File: src/rtl/lsu_pkg.sv
// Shared types and func3 decoding for the load/store sequencer.
package lsu_pkg;

    typedef enum logic [1:0] {
        IDLE = 2'd0,
        LO   = 2'd1,
        HI   = 2'd2,
        DATA = 2'd3
    } lsu_state_e;

    typedef enum logic [1:0] {
        SZ_BYTE = 2'b00,
        SZ_HALF = 2'b01,
        SZ_WORD = 2'b10,
        SZ_NONE = 2'b11
    } lsu_size_e;

    localparam logic [2:0] F3_LB  = 3'b000;
    localparam logic [2:0] F3_LH  = 3'b001;
    localparam logic [2:0] F3_LW  = 3'b010;
    localparam logic [2:0] F3_LBU = 3'b100;
    localparam logic [2:0] F3_LHU = 3'b101;

    // Unsigned variants exist only for loads; everything else outside the table is illegal.
    function automatic logic f3_illegal(input logic we, input logic [2:0] func3);
        logic bad;
        bad = 1'b0;
        case (func3)
            F3_LB, F3_LH, F3_LW: bad = 1'b0;
            F3_LBU, F3_LHU:      bad = we;
            default:             bad = 1'b1;
        endcase
        return bad;
    endfunction

endpackage

File: src/rtl/lsu_align.sv
// Combinational lane mask, store-data positioning and load-data extraction.
module lsu_align
    import lsu_pkg::*;
(
    input  logic        we,
    input  logic [2:0]  func3,
    input  logic [1:0]  addr_lo,
    input  logic [31:0] wdata,
    input  logic [31:0] lo_word,
    input  logic [31:0] hi_word,
    output logic [3:0]  lo_mask,
    output logic [3:0]  hi_mask,
    output logic [31:0] lo_wdata,
    output logic [31:0] hi_wdata,
    output logic        split,
    output logic        illegal,
    output logic [31:0] load_data
);

    lsu_size_e   size_s;
    logic [3:0]  base_s;
    logic [7:0]  mask8_s;
    logic [63:0] wide_s;
    logic [63:0] merged_s;
    logic        sext_s;

    assign size_s  = lsu_size_e'(func3[1:0]);
    assign illegal = f3_illegal(we, func3);
    assign sext_s  = ~func3[2];

    // Byte-enable pattern for the access size; suppressed for illegal requests.
    always_comb begin
        base_s = 4'b0000;
        case (size_s)
            SZ_BYTE: base_s = 4'b0001;
            SZ_HALF: base_s = 4'b0011;
            SZ_WORD: base_s = 4'b1111;
            default: base_s = 4'b0000;
        endcase
        if (illegal) begin
            base_s = 4'b0000;
        end else begin
            base_s = base_s;
        end
    end

    assign mask8_s  = {4'b0000, base_s} << addr_lo;
    assign lo_mask  = mask8_s[3:0];
    assign hi_mask  = mask8_s[7:4];
    assign split    = |mask8_s[7:4];

    assign wide_s   = {32'h0000_0000, wdata} << {addr_lo, 3'b000};
    assign lo_wdata = wide_s[31:0];
    assign hi_wdata = wide_s[63:32];

    assign merged_s = {hi_word, lo_word} >> {addr_lo, 3'b000};

    // Keep the addressed bytes and extend to 32 bits.
    always_comb begin
        load_data = 32'h0000_0000;
        case (size_s)
            SZ_BYTE: load_data = {{24{sext_s & merged_s[7]}}, merged_s[7:0]};
            SZ_HALF: load_data = {{16{sext_s & merged_s[15]}}, merged_s[15:0]};
            SZ_WORD: load_data = merged_s[31:0];
            default: load_data = 32'h0000_0000;
        endcase
    end

endmodule

File: src/rtl/lsu_ctrl.sv
// Load/store sequencer FSM: splits misaligned accesses into two word cycles
// and returns one registered response per request.
module lsu_ctrl
    import lsu_pkg::*;
#(
    parameter int MEM_AW = 9
) (
    input  logic              i_clk,
    input  logic              i_reset,
    input  logic              i_req_valid,
    output logic              o_req_ready,
    input  logic              i_req_we,
    input  logic [2:0]        i_func3,
    input  logic [15:0]       i_addr,
    input  logic [31:0]       i_wdata,
    output logic              o_rsp_valid,
    output logic              o_rsp_err,
    output logic [31:0]       o_rdata,
    output logic              o_mem_en,
    output logic              o_mem_we,
    output logic [MEM_AW-1:0] o_mem_addr,
    output logic [3:0]        o_mem_bmask,
    output logic [31:0]       o_mem_wdata,
    input  logic [31:0]       i_mem_rdata
);

    lsu_state_e        state_r, state_s;
    logic              we_r;
    logic [2:0]        func3_r;
    logic [1:0]        offs_r;
    logic [MEM_AW-1:0] word_r;
    logic [31:0]       wdata_r;
    logic [31:0]       lo_word_r;
    logic [31:0]       rdata_r;
    logic              rsp_valid_r;
    logic              rsp_err_r;

    logic              accept_s;
    logic [MEM_AW-1:0] word_hi_s;
    logic [31:0]       lo_sel_s, hi_sel_s;
    logic [3:0]        lo_mask_s, hi_mask_s;
    logic [31:0]       lo_wdata_s, hi_wdata_s;
    logic              split_s, illegal_s;
    logic [31:0]       load_data_s;

    assign accept_s    = i_req_valid && (state_r == IDLE);
    assign word_hi_s   = word_r + {{(MEM_AW-1){1'b0}}, 1'b1};
    assign o_req_ready = (state_r == IDLE);
    assign o_rsp_valid = rsp_valid_r;
    assign o_rsp_err   = rsp_err_r;
    assign o_rdata     = rdata_r;

    lsu_align u_align (
        .we        (we_r),
        .func3     (func3_r),
        .addr_lo   (offs_r),
        .wdata     (wdata_r),
        .lo_word   (lo_sel_s),
        .hi_word   (hi_sel_s),
        .lo_mask   (lo_mask_s),
        .hi_mask   (hi_mask_s),
        .lo_wdata  (lo_wdata_s),
        .hi_wdata  (hi_wdata_s),
        .split     (split_s),
        .illegal   (illegal_s),
        .load_data (load_data_s)
    );

    // In DATA the memory returns the last word read: the high word when split.
    always_comb begin
        lo_sel_s = i_mem_rdata;
        hi_sel_s = 32'h0000_0000;
        if (split_s) begin
            lo_sel_s = lo_word_r;
            hi_sel_s = i_mem_rdata;
        end else begin
            lo_sel_s = i_mem_rdata;
            hi_sel_s = 32'h0000_0000;
        end
    end

    // Next-state logic.
    always_comb begin
        state_s = state_r;
        case (state_r)
            IDLE: begin
                if (accept_s) begin
                    state_s = f3_illegal(i_req_we, i_func3) ? DATA : LO;
                end else begin
                    state_s = IDLE;
                end
            end
            LO:      state_s = split_s ? HI : DATA;
            HI:      state_s = DATA;
            DATA:    state_s = IDLE;
            default: state_s = IDLE;
        endcase
    end

    // Memory strobe outputs, all zero outside LO/HI.
    always_comb begin
        o_mem_en    = 1'b0;
        o_mem_we    = 1'b0;
        o_mem_addr  = {MEM_AW{1'b0}};
        o_mem_bmask = 4'b0000;
        o_mem_wdata = 32'h0000_0000;
        case (state_r)
            LO: begin
                o_mem_en    = 1'b1;
                o_mem_we    = we_r;
                o_mem_addr  = word_r;
                o_mem_bmask = we_r ? lo_mask_s : 4'b1111;
                o_mem_wdata = we_r ? lo_wdata_s : 32'h0000_0000;
            end
            HI: begin
                o_mem_en    = 1'b1;
                o_mem_we    = we_r;
                o_mem_addr  = word_hi_s;
                o_mem_bmask = hi_mask_s;
                o_mem_wdata = we_r ? hi_wdata_s : 32'h0000_0000;
            end
            default: begin
                o_mem_en    = 1'b0;
                o_mem_we    = 1'b0;
                o_mem_addr  = {MEM_AW{1'b0}};
                o_mem_bmask = 4'b0000;
                o_mem_wdata = 32'h0000_0000;
            end
        endcase
    end

    // State register.
    always_ff @(posedge i_clk) begin
        if (!i_reset) begin
            state_r <= IDLE;
        end else begin
            state_r <= state_s;
        end
    end

    // Request latch, low-word capture and registered response.
    always_ff @(posedge i_clk) begin
        if (!i_reset) begin
            we_r        <= 1'b0;
            func3_r     <= 3'b000;
            offs_r      <= 2'b00;
            word_r      <= {MEM_AW{1'b0}};
            wdata_r     <= 32'h0000_0000;
            lo_word_r   <= 32'h0000_0000;
            rdata_r     <= 32'h0000_0000;
            rsp_valid_r <= 1'b0;
            rsp_err_r   <= 1'b0;
        end else begin
            if (accept_s) begin
                we_r    <= i_req_we;
                func3_r <= i_func3;
                offs_r  <= i_addr[1:0];
                word_r  <= i_addr[MEM_AW+1:2];
                wdata_r <= i_wdata;
            end
            if ((state_r == HI) && !we_r) begin
                lo_word_r <= i_mem_rdata;
            end
            rsp_valid_r <= (state_r == DATA);
            if (state_r == DATA) begin
                rsp_err_r <= illegal_s;
                if (illegal_s) begin
                    rdata_r <= 32'h0000_0000;
                end else if (!we_r) begin
                    rdata_r <= load_data_s;
                end
            end
        end
    end

endmodule

File: config.mk
export PLATFORM = ihp-sg13g2
export DESIGN_NAME = lsu_ctrl
export DESIGN_NICKNAME = d
export VERILOG_FILES = /design/src/rtl/lsu_pkg.sv /design/src/rtl/lsu_align.sv /design/src/rtl/lsu_ctrl.sv
export SDC_FILE = /design/constraint.sdc
export NUM_CORES = 1
export LEC_CHECK = 0
export BUFFER_PORTS_ARGS = -buffer_cell sg13g2_buf_2
export CAP_MARGIN = 25
export CORE_ASPECT_RATIO = 1.1
export CORE_UTILIZATION = 40
export CTS_CLUSTER_DIAMETER = 120
export DETAILED_ROUTE_END_ITERATION = 10
export PLACE_DENSITY_LB_ADDON = 0.2
export SETUP_SLACK_MARGIN = 0.2
export SYNTH_ARGS = -nofsm -noshare
export SYNTH_HDL_FRONTEND = slang
export SYNTH_SLANG_ARGS = --single-unit
File: constraint.sdc
create_clock -name i_clk -period 1.49 [get_ports i_clk]
set_input_delay 0.149 -clock i_clk [delete_from_list [all_inputs] [get_ports i_clk]]
set_output_delay 0.149 -clock i_clk [all_outputs]
set_load 0.005 [all_outputs]
==> impl_metrics.env <==
export IMPL_hold_class="primary input to flop"
export IMPL_r2r_slack_ns=-0.02
export IMPL_fin_crit_sh=1.012
export IMPL_p_int_mw=6.588
export IMPL_grt_pass1_vias=7348
export IMPL_ios=169
export IMPL_relSlewSlack=0.8949
export IMPL_p_seq_frac=0.509
export IMPL_postLayoutCoreUtil=0.5590
export IMPL_placed_area_mm2=0.01550
export IMPL_cts_tree="done"
export IMPL_worst_slack_ns=-0.01843
export IMPL_grt_max_degree=17
export IMPL_clk_pin_slew_ns=0.03
export IMPL_synthFlopType="dfrbpq_1"
export IMPL_end_kind="flop"
export IMPL_finalCriticalPeriod_ns=1.508
export IMPL_post_drt_wl_per_cell_um=27.19
export IMPL_gp_congestion=0.5593
export IMPL_synth_area_leaders="dfrbpq_1, mux2_1, a21oi_1"
export IMPL_clockBufferDepth=2
export IMPL_start_kind="flop"
export IMPL_synth_largest_area_cell="dfrbpq_1"
export IMPL_die_h_um=223.1
export IMPL_tightest_slew_ns=0.2634
export IMPL_h_tree_depth=4
export IMPL_syn_inst=845
export IMPL_portBuffers=163
export IMPL_wirelength_um=34510
export IMPL_netlist_area_mm2=0.01287
export IMPL_core_area_mm2=0.03156
export IMPL_timing_rr_start="func3_r[1]"
export IMPL_drv_fanout=1
export IMPL_drt_antenna_violating_nets=0
export IMPL_yosysWarnings=1
export IMPL_n_tap_cell=0
export IMPL_p_per_area_mw_per_mm2=474.4
export IMPL_critPathLaunch="func3_r[1]"
export IMPL_cp_endpoint="o_rdata[25]"
export IMPL_stdcell_area_mm2=0.01764
export IMPL_dieArea_mm2=0.04597
export IMPL_status="finished, violations left"
export IMPL_place_ws_ns=-0.02002
export IMPL_cts_sinks=107
export IMPL_seq_area_frac_synth=0.4073
export IMPL_finalClockSkew_ns=0.007613
export IMPL_cp_arrival_ns=1.70
export IMPL_drt_first_pass_iters=4
export IMPL_fillers=1786
export IMPL_setup_viol_count_final=7
export IMPL_vias=7439
export IMPL_wl_metal4_um=1829
export IMPL_ys_ff_latch=107
export IMPL_drv_slew=0
export IMPL_worst_ep_required_time_ns=1.68
export IMPL_drive_gt1_frac=0.2624
export IMPL_switching_share=0.2129
export IMPL_dp_cells=1172
export IMPL_cts_inserted_buffers=17
export IMPL_failed_checks="max-fanout violations, negative setup slack"
export IMPL_ys_types=37
export IMPL_antenna_found_initial=0
export IMPL_hold_viol=0
export IMPL_fmax_mhz=662.9
export IMPL_num_nets_final=1343
export IMPL_cts_root_buf="buf_8"
export IMPL_grt_pass1_wl_um=51230
export IMPL_syn_avg_cell_area_um2=15.23
export IMPL_dp_hpwl_um=26730
export IMPL_start_util=0.4078
export IMPL_ir_worst_vdd_uv=24470
export IMPL_fp_dieW_um=206.0
export IMPL_placementRows=49
export IMPL_num_antenna_cells=0
export IMPL_clock_power_share=0.309
export IMPL_area_delta_synth_final_pct=37.07
export IMPL_drt_drc_violations_left=0
export IMPL_crit_fanout=8
export IMPL_via_per_inst=5.862
export IMPL_cap_viol_max_count=0
export IMPL_synthTopCellsByCount="dfrbpq_1, nand2_1, nor2_1, a21oi_1, nand3_1"
export IMPL_fin_hold_ws_ns=0.01746
export IMPL_grt_setup_unrepaired="true"
export IMPL_synth_top_area_share=0.4073
export IMPL_yosysMostFrequentCell="dfrbpq_1"
export IMPL_drt_iter0_markers=489
export IMPL_combPwrFrac=0.182
export IMPL_grt_overflow=0
export IMPL_finalNonFillerCells=1269
export IMPL_leakage_nw=978.1
export IMPL_clock_latency_ns=0.31
export IMPL_r2r_cells=10
export IMPL_grt_usage=0.09914
export IMPL_crit_type="flop to flop"
export IMPL_wl_metal2_um=17820
export IMPL_dr_wl_metal3_um=14830
export IMPL_worst_r2r_endpoint="o_rdata[25]"
export IMPL_p_sw_mw=1.782
sequential cells by signal, indices dropped and copies added, names as in the netlist:
signal	cells
o_rsp_err	1
state_r	2
lo_word_r	24
func3_r	3
offs_r	2
o_rdata	32
word_r	9
wdata_r	32
o_rsp_valid	1
we_r	1
cell type report:
class / instances / area (um2) / area share
multi-input combinational: 622 / 6809 / 0.3860
sequential: 107 / 5255 / 0.2978
timing repair buffer: 371 / 3774 / 0.2139
clock buffer: 27 / 821.9 / 0.04659
tie: 107 / 776.6 / 0.04401
inverter: 30 / 179.6 / 0.01018
clock inverter: 5 / 27.22 / 0.001543
cell usage in the layout (no fill, tap or decap), types with 3 or more instances in the layout:
cell	Yosys	layout
mux2_1	70	70
a22oi_1	52	52
nand2_1	93	86
buf_1	62	124
nor3_2	1	8
buf_2	10	207
dfrbpq_1	107	100
a21o_1	9	9
nor2b_1	15	14
tiehi	1	107
nor2_2	2	25
inv_1	29	32
nor2_1	92	69
a21oi_1	75	74
buf_4	6	13
a221oi_1	16	16
xor2_1	5	5
buf_16	2	19
nand4_1	4	4
nor3_1	18	11
nand2_2	1	8
o21ai_1	46	46
buf_8	5	27
nand3_1	75	75
nand2b_1	16	15
inv_4	0	3
mux4_1	10	10
and2_1	6	4
dlygate4sd3_1	0	8
nor4_2	6	7
dfrbpq_2	0	7
layer usage:
metal | GRT usage | part of all wire | up-vias
Metal3 | 0.1509 | 0.43 | 253
Metal2 | 0.2537 | 0.52 | 3384
Metal5 | 0 | 0.00064 | -
Metal4 | 0.003716 | 0.053 | 2
Metal1 | - | - | 3800
what timing repair did:
action | CTS | global route
pin swaps | 32 | 38
setup buffers | 37 | 20
setup endpoints to repair | 95 | 83
hold buffers | 3 | 5
gates cloned | 0 | 0
hold endpoints to repair | 3 | 5
resized for setup | 99 | 52
worst min-delay path by stage:
stage / start / cells after the start / endpoint
2_1_floorplan: i_mem_rdata[10] / 2 / lo_word_r[10]
3_3_place_gp: lo_word_r[10] / 2 / lo_word_r[10]
3_5_place_dp: lo_word_r[10] / 2 / lo_word_r[10]
4_1_cts: i_wdata[3] / 3 / wdata_r[3]
5_1_grt: i_addr[2] / 3 / word_r[0]
6_report: i_wdata[28] / 3 / wdata_r[28]
power groups by stage:
stage | Clock (mW) | Combinational [mW] | Sequential [mW]
4_1_cts | 2.65 | 1.38 | 4.25
3_5_place_dp | 0 | 1.24 | 4.29
5_1_grt | 2.75 | 1.66 | 4.27
6_report | 2.59 | 1.52 | 4.26
2_1_floorplan | 0 | 0.801 | 4.25
3_3_place_gp | 0 | 1.23 | 4.29
stage by stage:
| stage | power (mW) | TNS, ns |
|---|---|---|
| 2_1_floorplan | 5.050 | 0 |
| 3_3_place_gp | 5.514 | -0.002234 |
| 3_5_place_dp | 5.531 | -0.07566 |
| 4_1_cts | 8.284 | 0 |
| 5_1_grt | 8.684 | -2.683 |
| 6_report | 8.371 | -0.06993 |
cells by family (layout without fill, tap and decap cells):
kind of cell    count (synthesis)  in the layout  synth area share
compound gates                199            199            0.1572
simple gates                  335            335            0.2194
xor+xnor                        7              7          0.007895
mux                            81             81            0.1298
buf+inv                       115            433           0.07782
other cells                     1            107         0.0005639
flops                         107            107            0.4073
worst max-delay path, stage by stage (launching register included):
cell and delay (ns):
dfrbpq_2 0.20, nand3b_1 0.12, nand2_2 0.06, a221oi_1 0.15, buf_2 0.14, buf_16 0.09
mux2_2 0.18, a22oi_1 0.13, buf_4 0.16, nand3_1 0.08, nor2b_1 0.09
(Power assumes the default switching activity.)
